**config.mk**
```make
export PLATFORM = ihp-sg13g2
export DESIGN_NAME = in_fm_tile_loader_flat
export DESIGN_NICKNAME = d
export VERILOG_FILES = /design/src/rtl/in_fm_tile_loader_if.sv /design/src/rtl/in_fm_tile_loader.sv /design/src/flat_wrapper.sv
export SDC_FILE = /design/constraint.sdc
export NUM_CORES = 1
export LEC_CHECK = 0
export BUFFER_PORTS_ARGS = -buffer_cell sg13g2_buf_2
export CAP_MARGIN = 10
export CELL_PAD_IN_SITES_DETAIL_PLACEMENT = 0
export CELL_PAD_IN_SITES_GLOBAL_PLACEMENT = 1
export CORE_ASPECT_RATIO = 0.6
export CORE_MARGIN = 24
export CORE_UTILIZATION = 35
export DETAILED_ROUTE_END_ITERATION = 10
export PLACE_DENSITY = 0.67
export SKIP_CTS_REPAIR_TIMING = 1
export SYNTH_ARGS = -nofsm -noshare
export SYNTH_HDL_FRONTEND = slang
export SYNTH_SLANG_ARGS = --single-unit
```
**constraint.sdc**
```tcl
create_clock -name clk -period 9.4 [get_ports clk]
set_input_delay 0.94 -clock clk [delete_from_list [all_inputs] [get_ports clk]]
set_output_delay 0.94 -clock clk [all_outputs]
set_load 0.05 [all_outputs]
```
**src/rtl/in_fm_tile_loader_if.sv**
```systemverilog
// Bundle of the tile loader's control, RAM-read and lane-FIFO signals.
// master = loader side, slave = RAM/FIFO/controller side.
interface in_fm_tile_loader_if #(
   parameter int CW  = 32,
   parameter int AW  = 32,
   parameter int DW  = 32,
   parameter int NCH = 2
);
   logic              start;
   logic              done;
   logic              busy;
   logic [CW-1:0]     tile_base_m;
   logic [CW-1:0]     tile_base_row;
   logic [CW-1:0]     tile_base_col;
   logic              ram_rd_en;
   logic [AW-1:0]     ram_addr;
   logic [DW-1:0]     data_from_ram;
   logic [NCH-1:0]    fifo_almost_full;
   logic [NCH-1:0]    fifo_push;
   logic [NCH*DW-1:0] data_to_fifo;

   modport master (
      input  start, tile_base_m, tile_base_row, tile_base_col,
      input  data_from_ram, fifo_almost_full,
      output done, busy, ram_rd_en, ram_addr, fifo_push, data_to_fifo
   );

   modport slave (
      output start, tile_base_m, tile_base_row, tile_base_col,
      output data_from_ram, fifo_almost_full,
      input  done, busy, ram_rd_en, ram_addr, fifo_push, data_to_fifo
   );
endinterface

```
**src/rtl/in_fm_tile_loader.sv**
```systemverilog
// Multi-lane in_fm tile loader: walks one Tm x Tr x Tc tile and streams it into NCH lane FIFOs.
// Optional IN_FM_ZERO_PAD_EN: out-of-range elements push zeros instead of being skipped.
module in_fm_tile_loader #(
   parameter int CW     = 32,
   parameter int AW     = 32,
   parameter int DW     = 32,
   parameter int M      = 32,
   parameter int R      = 64,
   parameter int C      = 32,
   parameter int Tm     = 8,
   parameter int Tr     = 16,
   parameter int Tc     = 8,
   parameter int NCH    = 2,
   parameter int RD_LAT = 2
) (
   input logic                 clk,
   input logic                 rst,
   in_fm_tile_loader_if.master bus
);
   localparam int LW = (NCH > 1) ? $clog2(NCH) : 1;

   typedef enum logic [1:0] {IDLE, ISSUE, DRAIN, FIN} state_t;

   state_t        state;
   logic [CW-1:0] bm, br, bc;
   logic [CW-1:0] tm, tr, tc;
   logic          done_r, busy_r;

   logic [CW:0]   abs_m, abs_r, abs_c;
   logic [AW-1:0] addr;
   logic [LW-1:0] lane;
   logic          oor, advance, last_elem, pipe_busy;
   logic          enq_valid, enq_pad;

   // read pipeline: {valid, lane, pad} per stage, tail at index RD_LAT-1
   logic          pv [RD_LAT];
   logic [LW-1:0] pl [RD_LAT];
   logic          pp [RD_LAT];

   assign abs_m = {1'b0, bm} + {1'b0, tm};
   assign abs_r = {1'b0, br} + {1'b0, tr};
   assign abs_c = {1'b0, bc} + {1'b0, tc};

   assign oor = (abs_m >= (CW+1)'(M)) || (abs_r >= (CW+1)'(R)) || (abs_c >= (CW+1)'(C));

   assign addr = AW'(abs_m) * AW'(R * C) + AW'(abs_r) * AW'(C) + AW'(abs_c);

   assign lane      = LW'(tm % CW'(NCH));
   assign advance   = (state == ISSUE) && !bus.fifo_almost_full[lane];
   assign last_elem = (tm == CW'(Tm - 1)) && (tr == CW'(Tr - 1)) && (tc == CW'(Tc - 1));

`ifdef IN_FM_ZERO_PAD_EN
   assign enq_valid = advance;
   assign enq_pad   = oor;
`else
   assign enq_valid = advance && !oor;
   assign enq_pad   = 1'b0;
`endif

   // issue gating must react to almost_full in the same cycle, so the read request is combinational
   assign bus.ram_rd_en = advance && !oor;
   assign bus.ram_addr  = (state == ISSUE) ? addr : '0;
   assign bus.done      = done_r;
   assign bus.busy      = busy_r;

   always_ff @(posedge clk or negedge rst) begin
      if (!rst) begin
         state  <= IDLE;
         bm     <= '0;
         br     <= '0;
         bc     <= '0;
         tm     <= '0;
         tr     <= '0;
         tc     <= '0;
         done_r <= 1'b0;
         busy_r <= 1'b0;
      end else begin
         done_r <= 1'b0;
         case (state)
            IDLE: begin
               if (bus.start) begin
                  state  <= ISSUE;
                  bm     <= bus.tile_base_m;
                  br     <= bus.tile_base_row;
                  bc     <= bus.tile_base_col;
                  tm     <= '0;
                  tr     <= '0;
                  tc     <= '0;
                  busy_r <= 1'b1;
               end
            end
            ISSUE: begin
               if (advance) begin
                  if (last_elem) state <= DRAIN;
                  if (tc == CW'(Tc - 1)) begin
                     tc <= '0;
                     if (tr == CW'(Tr - 1)) begin
                        tr <= '0;
                        tm <= tm + 1'b1;
                     end else begin
                        tr <= tr + 1'b1;
                     end
                  end else begin
                     tc <= tc + 1'b1;
                  end
               end
            end
            DRAIN: begin
               // the tail word pushes this cycle, so only the upstream stages must be empty
               if (!pipe_busy) begin
                  state  <= FIN;
                  done_r <= 1'b1;
               end
            end
            FIN: begin
               state  <= IDLE;
               busy_r <= 1'b0;
            end
            default: state <= IDLE;
         endcase
      end
   end

   always_ff @(posedge clk or negedge rst) begin
      if (!rst) begin
         for (int unsigned i = 0; i < RD_LAT; i++) begin
            pv[i] <= 1'b0;
            pl[i] <= '0;
            pp[i] <= 1'b0;
         end
      end else begin
         pv[0] <= enq_valid;
         pl[0] <= lane;
         pp[0] <= enq_pad;
         for (int unsigned i = 1; i < RD_LAT; i++) begin
            pv[i] <= pv[i-1];
            pl[i] <= pl[i-1];
            pp[i] <= pp[i-1];
         end
      end
   end

   always_comb begin
      pipe_busy = 1'b0;
      for (int unsigned i = 0; i < RD_LAT - 1; i++) pipe_busy = pipe_busy | pv[i];
   end

   always_comb begin
      bus.fifo_push    = '0;
      bus.data_to_fifo = '0;
      for (int unsigned k = 0; k < NCH; k++) begin
         if (pv[RD_LAT-1] && (pl[RD_LAT-1] == LW'(k))) begin
            bus.fifo_push[k]              = 1'b1;
            bus.data_to_fifo[k*DW +: DW]  = pp[RD_LAT-1] ? '0 : bus.data_from_ram;
         end
      end
   end
endmodule

```
**src/flat_wrapper.sv**
```systemverilog
// flat-port wrapper written by rule: the top's interface ports become plain ports
module in_fm_tile_loader_flat 
#(
   parameter int CW     = 32,
   parameter int AW     = 32,
   parameter int DW     = 32,
   parameter int M      = 32,
   parameter int R      = 64,
   parameter int C      = 32,
   parameter int Tm     = 8,
   parameter int Tr     = 16,
   parameter int Tc     = 8,
   parameter int NCH    = 2,
   parameter int RD_LAT = 2
)
  (clk, rst, bus_start, bus_tile_base_m, bus_tile_base_row, bus_tile_base_col, bus_data_from_ram, bus_fifo_almost_full, bus_done, bus_busy, bus_ram_rd_en, bus_ram_addr, bus_fifo_push, bus_data_to_fifo);
  in_fm_tile_loader_if #(.CW(CW), .AW(AW), .DW(DW), .NCH(NCH)) bus_i ();
  input logic clk;
  input logic rst;
  input wire logic [$bits(bus_i.start)-1:0] bus_start;
  input wire logic [$bits(bus_i.tile_base_m)-1:0] bus_tile_base_m;
  input wire logic [$bits(bus_i.tile_base_row)-1:0] bus_tile_base_row;
  input wire logic [$bits(bus_i.tile_base_col)-1:0] bus_tile_base_col;
  input wire logic [$bits(bus_i.data_from_ram)-1:0] bus_data_from_ram;
  input wire logic [$bits(bus_i.fifo_almost_full)-1:0] bus_fifo_almost_full;
  output wire logic [$bits(bus_i.done)-1:0] bus_done;
  output wire logic [$bits(bus_i.busy)-1:0] bus_busy;
  output wire logic [$bits(bus_i.ram_rd_en)-1:0] bus_ram_rd_en;
  output wire logic [$bits(bus_i.ram_addr)-1:0] bus_ram_addr;
  output wire logic [$bits(bus_i.fifo_push)-1:0] bus_fifo_push;
  output wire logic [$bits(bus_i.data_to_fifo)-1:0] bus_data_to_fifo;
  assign bus_i.start = bus_start;
  assign bus_i.tile_base_m = bus_tile_base_m;
  assign bus_i.tile_base_row = bus_tile_base_row;
  assign bus_i.tile_base_col = bus_tile_base_col;
  assign bus_i.data_from_ram = bus_data_from_ram;
  assign bus_i.fifo_almost_full = bus_fifo_almost_full;
  assign bus_done = bus_i.done;
  assign bus_busy = bus_i.busy;
  assign bus_ram_rd_en = bus_i.ram_rd_en;
  assign bus_ram_addr = bus_i.ram_addr;
  assign bus_fifo_push = bus_i.fifo_push;
  assign bus_data_to_fifo = bus_i.data_to_fifo;
  in_fm_tile_loader #(.CW(CW), .AW(AW), .DW(DW), .M(M), .R(R), .C(C), .Tm(Tm), .Tr(Tr), .Tc(Tc), .NCH(NCH), .RD_LAT(RD_LAT)) u_core (.clk(clk), .rst(rst), .bus(bus_i));
endmodule
```
Yosys cells after proc, flatten, opt, wreduce, memory -nomap -nowiden

Index checks and enable logic that the tools add are counted.

Reduce and logical (&&, ||, !) cells: 19
Bitwise logic cells: 1
Add/sub/neg operators: 8
Equal/unequal tests: 12
Magnitude comparators: 4
Multiplexer cells: 28

Operators by type and width:

| kind                                                               | number |
|---|---|
| 2-to-1 mux 32 bit                                                  | 12 |
| one-hot mux 32 bit (2 select lines)                                | 3 |
| adder 32 x 32 -> 33 bit                                            | 3 |
| adder 32 x 1 -> 32 bit, second input constant                      | 3 |
| greater-or-equal comparator 33 x 6 -> 1 bit, second input constant | 2 |
| adder 32 bit                                                       | 2 |
| equality test 32 x 3 -> 1 bit, second input constant               | 2 |
| greater-or-equal comparator 33 x 7 -> 1 bit, second input constant | 1 |
| equality test 32 x 4 -> 1 bit, second input constant               | 1 |
| 2-to-1 mux 2 bit                                                   | 4 |
| inequality test 2 bit, second input constant                       | 4 |
| one-hot mux 2 bit (4 select lines)                                 | 1 |
| AND reduction 4 bit                                                | 2 |
| 2-to-1 mux 1 bit                                                   | 7 |
| logical AND 1 bit                                                  | 6 |
| AND reduction 5 bit                                                | 1 |
| equality test 2 bit, second input constant                         | 2 |
| inequality test 2 x 1 -> 1 bit, second input constant              | 2 |
| AND reduction 2 bit                                                | 2 |
| nonzero test 2 bit                                                 | 2 |
| AND reduction 3 bit                                                | 1 |
| equality test 2 x 1 -> 1 bit, second input constant                | 1 |
| logical NOT 1 bit                                                  | 2 |
| logical NOT 2 bit                                                  | 1 |
| 4 further kinds                                                    | 5 |

Bits of input ports: 133
Output and inout bits: 101
Word-level logic and storage cells: 85
Register bits after elaboration: 200

Longest topological paths before layout

Gate-level depths: netlist (run 1).

Word-level depth: 6
Depth in mapped cells: 29
Mapped depth without buffers: 19

Worst setup path after synthesis (run 1)

OpenSTA, ideal clock, no wires.

Kind: input port to output port
Start: input bus_fifo_almost_full[1]
End: output bus_ram_rd_en
Data required time: 8.460 ns
Stages: 19
Path buffers: 1
Arrival time: 3.710 ns
Path slack: 4.750 ns
Cell sequence: nand2b_1 > o21ai_1 > and2_1 > buf_2 > nand3_1 > nor4_1 > nand3_1 > nor3_1 > nand3_1 > or4_1 > nor4_1 > and4_1 > and4_1 > and4_1 > nand4_1 > nor4_1 > and4_1 > nand4_1 > nor4_1

Word-level cells in the longest chain between the ends: 5

Ends and longest elaborated chain:

| item                                                | line                    | RTL |
|---|---|---|
| from (decl)                                         | flat_wrapper.sv:25      | `input wire logic [$bits(bus_i.fifo_almost_full)-1:0] bus_fifo_almost_full;` |
| 2-to-1 mux 1 bit (implied by the code) (2 in a row) | in_fm_tile_loader.sv:49 | `assign advance = (state == ISSUE) && !bus.fifo_almost_full[lane];` |
| logical NOT 1 bit                                   | in_fm_tile_loader.sv:49 |  |
| logical AND 1 bit                                   | in_fm_tile_loader.sv:49 |  |
| logical AND 1 bit                                   | in_fm_tile_loader.sv:61 | `assign bus.ram_rd_en = advance && !oor;` |
| to (decl)                                           | flat_wrapper.sv:28      | `output wire logic [$bits(bus_i.ram_rd_en)-1:0] bus_ram_rd_en;` |

Every way passes these cells. The select of a mux whose other input is x is not followed.

Worst setup path after layout (run 1)

Start: register u_core.tc[4]
End: output bus_ram_addr[31]

Word-level cells in the longest chain between the ends: 3

Ends and longest elaborated chain:

| item                    | line                     | RTL |
|---|---|---|
| from (decl)             | in_fm_tile_loader.sv:26  | `logic [CW-1:0] tm, tr, tc;` |
| from (signal assigned)  | in_fm_tile_loader.sv:104 | `tc <= tc + 1'b1;` |
| adder 32 x 32 -> 33 bit | in_fm_tile_loader.sv:42  | `assign abs_c = {1'b0, bc} + {1'b0, tc};` |
| adder 32 bit            | in_fm_tile_loader.sv:46  | `assign addr = AW'(abs_m) * AW'(R * C) + AW'(abs_r) * AW'(C) + AW'(abs_c);` |
| 2-to-1 mux 32 bit       | in_fm_tile_loader.sv:62  | `assign bus.ram_addr = (state == ISSUE) ? addr : '0;` |
| to (decl)               | flat_wrapper.sv:29       | `output wire logic [$bits(bus_i.ram_addr)-1:0] bus_ram_addr;` |

Every way passes these cells.

==> metrics.txt, run 1 <==
Max Used Layer=Metal5; critical path class=flip-flop to output pin; gp weighted congestion=0.499; CP Data Required Time=8460 ps; largest fanout on the critical path=8; H-Tree Depth=5; Max-cap violations=0; reg2reg path depth=20; Worst Setup End Kind=output pin; die footprint=131,000 sq um; fin crit period=6090 ps; Synth Register Bits=200; Avg Inst Size Synth=13.2 sq um; CP peak stage delay=630 ps; clk sink count=200; max-fanout violation count=1; status=finished with violations; wire length on Metal3=46,200 um; via/cell ratio=6.53; Max Clk Rate=0.164 GHz; fillers=6,160; well tap count=0; Die X-Extent=451 um; largest net degree at the start of global routing=17; RSZ-0062 raised after global routing=false; Antenna Nets Post-Route=0; root buf cell=buf_16; Critical R2R Launch=u_core.tc[8]; Worst-Skew Late Latency=310 ps; slew at the pin closest to its max-slew limit=719 ps; total congestion overflow=0; worst hold path class=flip-flop to flip-flop; Max Slew Vio Count=0; number of buffers added on ports=233; FF-to-FF End=u_core.tr[31]; Detailed Routing Iterations Pass 1=5; via count=17,500; post-DP HPWL=75,800 um; Antenna Cells=0; Post-Synthesis Cells=2,582; Fin Clk Skew=11.2 ps; cell row count=63; crit path to=bus_ram_addr[31]; CP most frequent cell=a221oi_1; first-pass GRT wire length=133,000 um; Tcrit/Tclk final=64.8%; cts bufs inserted=49; CTS tree=done; reg-to-reg setup timing slack=4820 ps; vias in the first global route=18,200; slew margin rel.=71.3%; total track usage=8.86%; Initial Util=35.6%; clock tree buffer depth=3; Post-route DRC=0; final setup fails=0; slowest stage cell, crit path=a221oi_1; synth warn=1; WL Metal2=41,900 um; CP Launch Point=u_core.tc[4]; crit path cell chain=buf_1 > nand2_1 > nand2_1 > a221oi_1 > nor3_2 > xnor2_1 > a21oi_2 > o21ai_1 > a221oi_1 > nand3b_1 > a221oi_1 > o21ai_1 > a221oi_1 > a221oi_1 > a221oi_1 > and4_1 > a21o_1 > o21ai_1 > nand3_1 > mux2_1 > buf_2; Iter 0 DRT Violations=956; IO Count=234; Post-Syn Nets=2,715; CP Launch Type=flip-flop; Routed WL=90,400 um; Hold Slack=194 ps; share of cells above drive strength 1=11.3%; initial antenna violation count=0; WL Metal4=1760 um; CP arrival=5150 ps; Die Height=290 um; Distinct cells, synth=34; Placeable Area=95,800 sq um; Routed WL per cell=33.8 um; register clock-pin slew on the reported worst setup and hold paths=20 ps; Final Net Count=2,802; Mapped Area=34,100 sq um; violated checks=max-fanout violations; aggregate negative setup slack=0 ps; sequential area share after synthesis=28.8%; Layout Area Growth over Synthesis=6.80%; Final Hold Viols=0; most common flop cell mapped by yosys=dfrbpq_1
## layout make-up
type | instances | area (sq um) | area share [%]
multi-input combinational | 1973 | 20800 | 57.1
inverter | 67 | 365 | 1.00
timing repair buffer | 378 | 3170 | 8.70
clock inverter | 8 | 43.5 | 0.120
sequential | 200 | 9800 | 26.9
clock buffer | 49 | 2220 | 6.11
## logic make-up (layout without fill, tap and decap cells)
group                  after synthesis  after routing  synth area share [%]
buffers and inverters              409            502                  10.2
flip-flops                         200            200                  28.8
multiplexers                        85             85                  4.53
AO/OA/AOI/OAI                      460            460                  13.9
XOR/XNOR                           318            318                  13.6
AND/OR/NAND/NOR                   1110           1110                  29.0
## flip-flops by register name, summed over array words and instances, names as in the netlist
name / flops
u_core.bc: 32
u_core.bm: 32
u_core.br: 32
u_core.tc: 32
u_core.tm: 32
u_core.tr: 32
u_core.pl: 2
u_core.state: 2
u_core.bus.busy: 1
u_core.bus.done: 1
u_core.pipe_busy: 1
u_core.pv: 1
## layout by cell type (no fill, tap or decap)
| master | instances |
|---|---|
| nor4_2 | 5 |
| nand3_1 | 112 |
| or4_1 | 11 |
| nor3_1 | 62 |
| a221oi_1 | 52 |
| nor4_1 | 51 |
| a22oi_1 | 39 |
| o21ai_1 | 196 |
| buf_1 | 145 |
| or2_1 | 49 |
| nor3_2 | 5 |
| xor2_1 | 119 |
| nand3b_1 | 11 |
| dfrbpq_1 | 200 |
| a21oi_2 | 4 |
| mux2_1 | 85 |
| nor2_1 | 269 |
| buf_2 | 233 |
| and3_1 | 32 |
| nor2_2 | 6 |
| a21oi_1 | 113 |
| nand2_1 | 226 |
| and2_1 | 123 |
| inv_1 | 75 |
| or3_1 | 19 |
| xnor2_1 | 199 |
| a21o_1 | 56 |
| nand2b_1 | 36 |
| nor2b_1 | 27 |
| or3_2 | 1 |
| buf_16 | 49 |
| nand4_1 | 42 |
| and4_1 | 23 |
## worst min path at each step
stage,startpoint,endpoint,cells past startpoint
after floorplan,u_core.pl[1],u_core.pl[0],0
after global placement,u_core.pl[1],u_core.pl[0],0
after detailed placement,u_core.pl[1],u_core.pl[0],0
after CTS,u_core.pl[1],u_core.pl[0],0
after global routing,u_core.pl[1],u_core.pl[0],0
final,u_core.pl[1],u_core.pl[0],0
## synth_stat cells (5+ instances only)
master / instances / share of area, %
buf_4: 57 / 2.4
nand3_1: 112 / 3.0
nor4_1: 51 / 1.6
nor3_2: 5 / 0.24
nand2_1: 226 / 4.8
and2_1: 123 / 3.3
nand2b_1: 36 / 0.96
nor2b_1: 27 / 0.72
o21ai_1: 196 / 5.2
or3_1: 19 / 0.71
and4_1: 23 / 0.98
and3_1: 32 / 1.2
a21oi_1: 113 / 3.0
nor4_2: 5 / 0.32
or4_1: 11 / 0.47
or2_1: 49 / 1.3
nand4_1: 42 / 1.3
nor3_1: 62 / 1.7
a221oi_1: 52 / 2.2
nor2_2: 6 / 0.19
a22oi_1: 39 / 1.2
a21o_1: 56 / 2.1
nand3b_1: 11 / 0.41
mux2_1: 85 / 4.5
buf_2: 50 / 1.3
buf_8: 8 / 0.55
xor2_1: 119 / 5.1
inv_1: 67 / 1.1
buf_1: 227 / 4.8
xnor2_1: 199 / 8.5
nor2_1: 269 / 5.7
dfrbpq_1: 200 / 29
## per-stage QoR
stage	cell area [sq um]	cells	utilization [%]	setup slack, ps
2_1_floorplan	34100	2582	-	4750
3_3_place_gp	34100	2618	35.6	3830
3_5_place_dp	34100	2618	35.6	3870
4_1_cts	36400	2675	38.0	3480
5_1_grt	36400	2675	38.0	3030
6_report	36400	2675	38.0	3310
## worst max-delay path: cells and delay by family, from the launching register on
family / cells / cell delay, ps
buffers and inverters: 2 / 330
XOR/XNOR: 1 / 350
flip-flops: 1 / 210
AND/OR/NAND/NOR: 6 / 1050
multiplexers: 1 / 170
AO/OA/AOI/OAI: 11 / 2750
## metal layers
layer   vias up  global-route usage [%]
Metal1     8977                       -
Metal4       23                  0.0989
Metal5        -                   0.125
Metal3      346                    16.9
Metal2     8129                    18.4
Power of run 1 is left out: the tool's default activity adds up to more than one toggle a clock period on the data nets, which glitch-free logic cannot reach.
==> run 2, diff against run 1 <==
==> constraint.sdc (replaced) <==
create_clock -name clk -period 5.63 [get_ports clk]
set_input_delay 0.563 -clock clk [delete_from_list [all_inputs] [get_ports clk]]
set_output_delay 0.563 -clock clk [all_outputs]
set_load 0.05 [all_outputs]
==> run 2 against run 1 <==
Effect of this change: wire length about the same; via count up 1.4%; clock-buffer cell count unchanged; design area up 0.32%; non-clock buffer count up 15; critical endpoint is now bus_ram_addr[26]; first-iteration DRC count up 11%; clock skew about the same; global-route usage down 0.062 points; the run still ends with max-fanout violations unresolved; die area unchanged; worst hold slack better by 16 ps.
==> metrics.txt, run 2 (synthesis results as in run 1) <==
fillers=6,225 (+1.1%); via/cell ratio=6.59 (+0.87%); total track usage=8.79% (-0.062 points); via count=17,700 (+1.4%); clock tree buffer depth=3 (unchanged); Finished Core Util=38.1% (+0.12 points); # placed instances=2,620 (+0.076%); H-Tree Depth=5 (unchanged); Buf/Inv on CP=5 (+3); Top Family by Delay on Critical Path=compound AO/OA/AOI/OAI gates; slew at the pin closest to its max-slew limit=585 ps (-134 ps); Worst Setup End Kind=output pin; fin crit period=5240 ps; well tap count=0 (unchanged); Placeable Area=95,800 sq um (unchanged); Die Height=290 um (unchanged); die footprint=131,000 sq um (unchanged); Multi-input gate area=20,800 sq um (unchanged); CP arrival=4680 ps (-470 ps); Routed WL per cell=33.6 um (-0.61%); first-pass GRT wire length=133,000 um (-0.63%); Final Hold Viols=0 (unchanged); Tcrit/Tclk final=93.1%; CP Data Required Time=5070 ps (-3390 ps); CP Launch Type=flip-flop; commonest cells after routing, fill and taps aside=nor2_1 (269), buf_2 (237), nand2_1 (226); final setup fails=0 (unchanged); cts bufs inserted=49 (unchanged); slew margin rel.=76.7% (+5.3 points); Detailed Routing Iterations Pass 1=5 (unchanged); CP Launch Point=u_core.tc[0]; fin worst setup slack=391 ps (-2920 ps); max-fanout violation count=1 (unchanged); CP most frequent cell=o21ai_1; clk sink count=200 (unchanged); gp weighted congestion=0.490 (-1.8%); Layout Area Growth over Synthesis=7.14%; Die X-Extent=451 um (unchanged); Max-cap violations=0 (unchanged); Setup WS pre-CTS=429 ps (-3440 ps); CP peak stage delay=390 ps (-240 ps); slowest stage cell, crit path=a221oi_1; Antenna Nets Post-Route=0 (unchanged); critical path class=flip-flop to output pin; storage element area=9800 sq um (unchanged); aggregate negative setup slack=0 ps (unchanged); number of buffers added on ports=233 (unchanged); root buf cell=buf_16; Final Non-Filler Cells=2,690 (+0.56%); vias in the first global route=18,100 (-0.72%); Critical R2R Launch=u_core.tc[8]; Antenna Cells=0 (unchanged); Routed WL=90,400 um (about the same); Fin Clk Skew=11.0 ps (-0.243 ps); Iter 0 DRT Violations=1,065 (+11%); cell row count=63 (unchanged); largest net degree at the start of global routing=17 (unchanged); largest fanout on the critical path=8 (unchanged); share of cells above drive strength 1=11.4% (+0.086 points); worst hold path class=flip-flop to flip-flop; commonest non-fill, non-tap cell in the layout=nor2_1; Worst-Skew Late Latency=310 ps (about the same); RSZ-0062 raised after global routing=false; Post-route DRC=0 (unchanged); IO Count=234 (unchanged); initial antenna violation count=0 (unchanged); Initial Util=35.6% (unchanged); register clock-pin slew on the reported worst setup and hold paths=20 ps (about the same); crit path cell chain=a22oi_1 > o21ai_1 > buf_1 > a221oi_1 > or4_1 > nand3b_1 > xnor2_1 > xnor2_1 > o21ai_1 > nand3b_1 > a221oi_1 > buf_1 > o21ai_1 > a221oi_1 > a221oi_1 > buf_2 > buf_1 > o21ai_1 > xor2_1 > a22oi_1 > o21ai_1 > xnor2_1 > nor2_1 > buf_2; Final Net Count=2,817 (+0.54%); post-DP HPWL=75,700 um (about the same); total congestion overflow=0 (unchanged); CTS tree=done; Max Clk Rate=0.191 GHz; hold_sp=u_core.pl[1]; violated checks=max-fanout violations; status=finished with violations; Max Slew Vio Count=0 (unchanged)
==> run 2: cell count changes in the layout (fill, tap and decap cells not counted), sizes merged <==
cell	before	now
buf	427	442
==> run 2: worst paths after layout <==
check / slack [ps] / cells after the start / endpoint
setup / recovery: 390 / 24 / bus_ram_addr[26]
hold / removal: 210 / 0 / u_core.pl[0]
setup reg to reg: 1240 / 20 / u_core.tr[31]
hold reg to reg: 210 / 0 / u_core.pl[0]
max in group asynchronous: 3680 / 6 / u_core.bc[1]
min in group asynchronous: 530 / 1 / u_core.tm[4]
==> run 2: area by class of cell <==
class | instances | area share, %
multi-input cells | 1973 | 56.9
flip-flops and latches | 200 | 26.9
repair buffers | 393 | 9.00
clock buffers | 49 | 6.09
inverters | 67 | 1.00
clock inverters | 8 | 0.119
==> run 2: stage by stage <==
| step | instance area (sq um) | hold slack, ps |
|---|---|---|
| after floorplan | 34100 | 184 |
| after global routing | 36500 | 220 |
| final | 36500 | 210 |
| after detailed placement | 34100 | 208 |
| after CTS | 36400 | 215 |
| after global placement | 34100 | 210 |
==> run 2: worst reg2reg max path: cells and delay by family, from the launching register on <==
family	cells	stage delay, ps
buffers and inverters	1	150
AO/OA/AOI/OAI	1	50
AND/OR/NAND/NOR	18	3830
flip-flops	1	230
==> run 2: per-layer routing <==
layer	global-route usage, %	routed length, um	up-vias
Metal5	0.140	505	-
Metal4	0.0670	2110	18
Metal2	18.3	41700	8303
Metal3	16.7	46000	407
Metal1	-	-	8998
Power of run 2 is left out for the same reason.
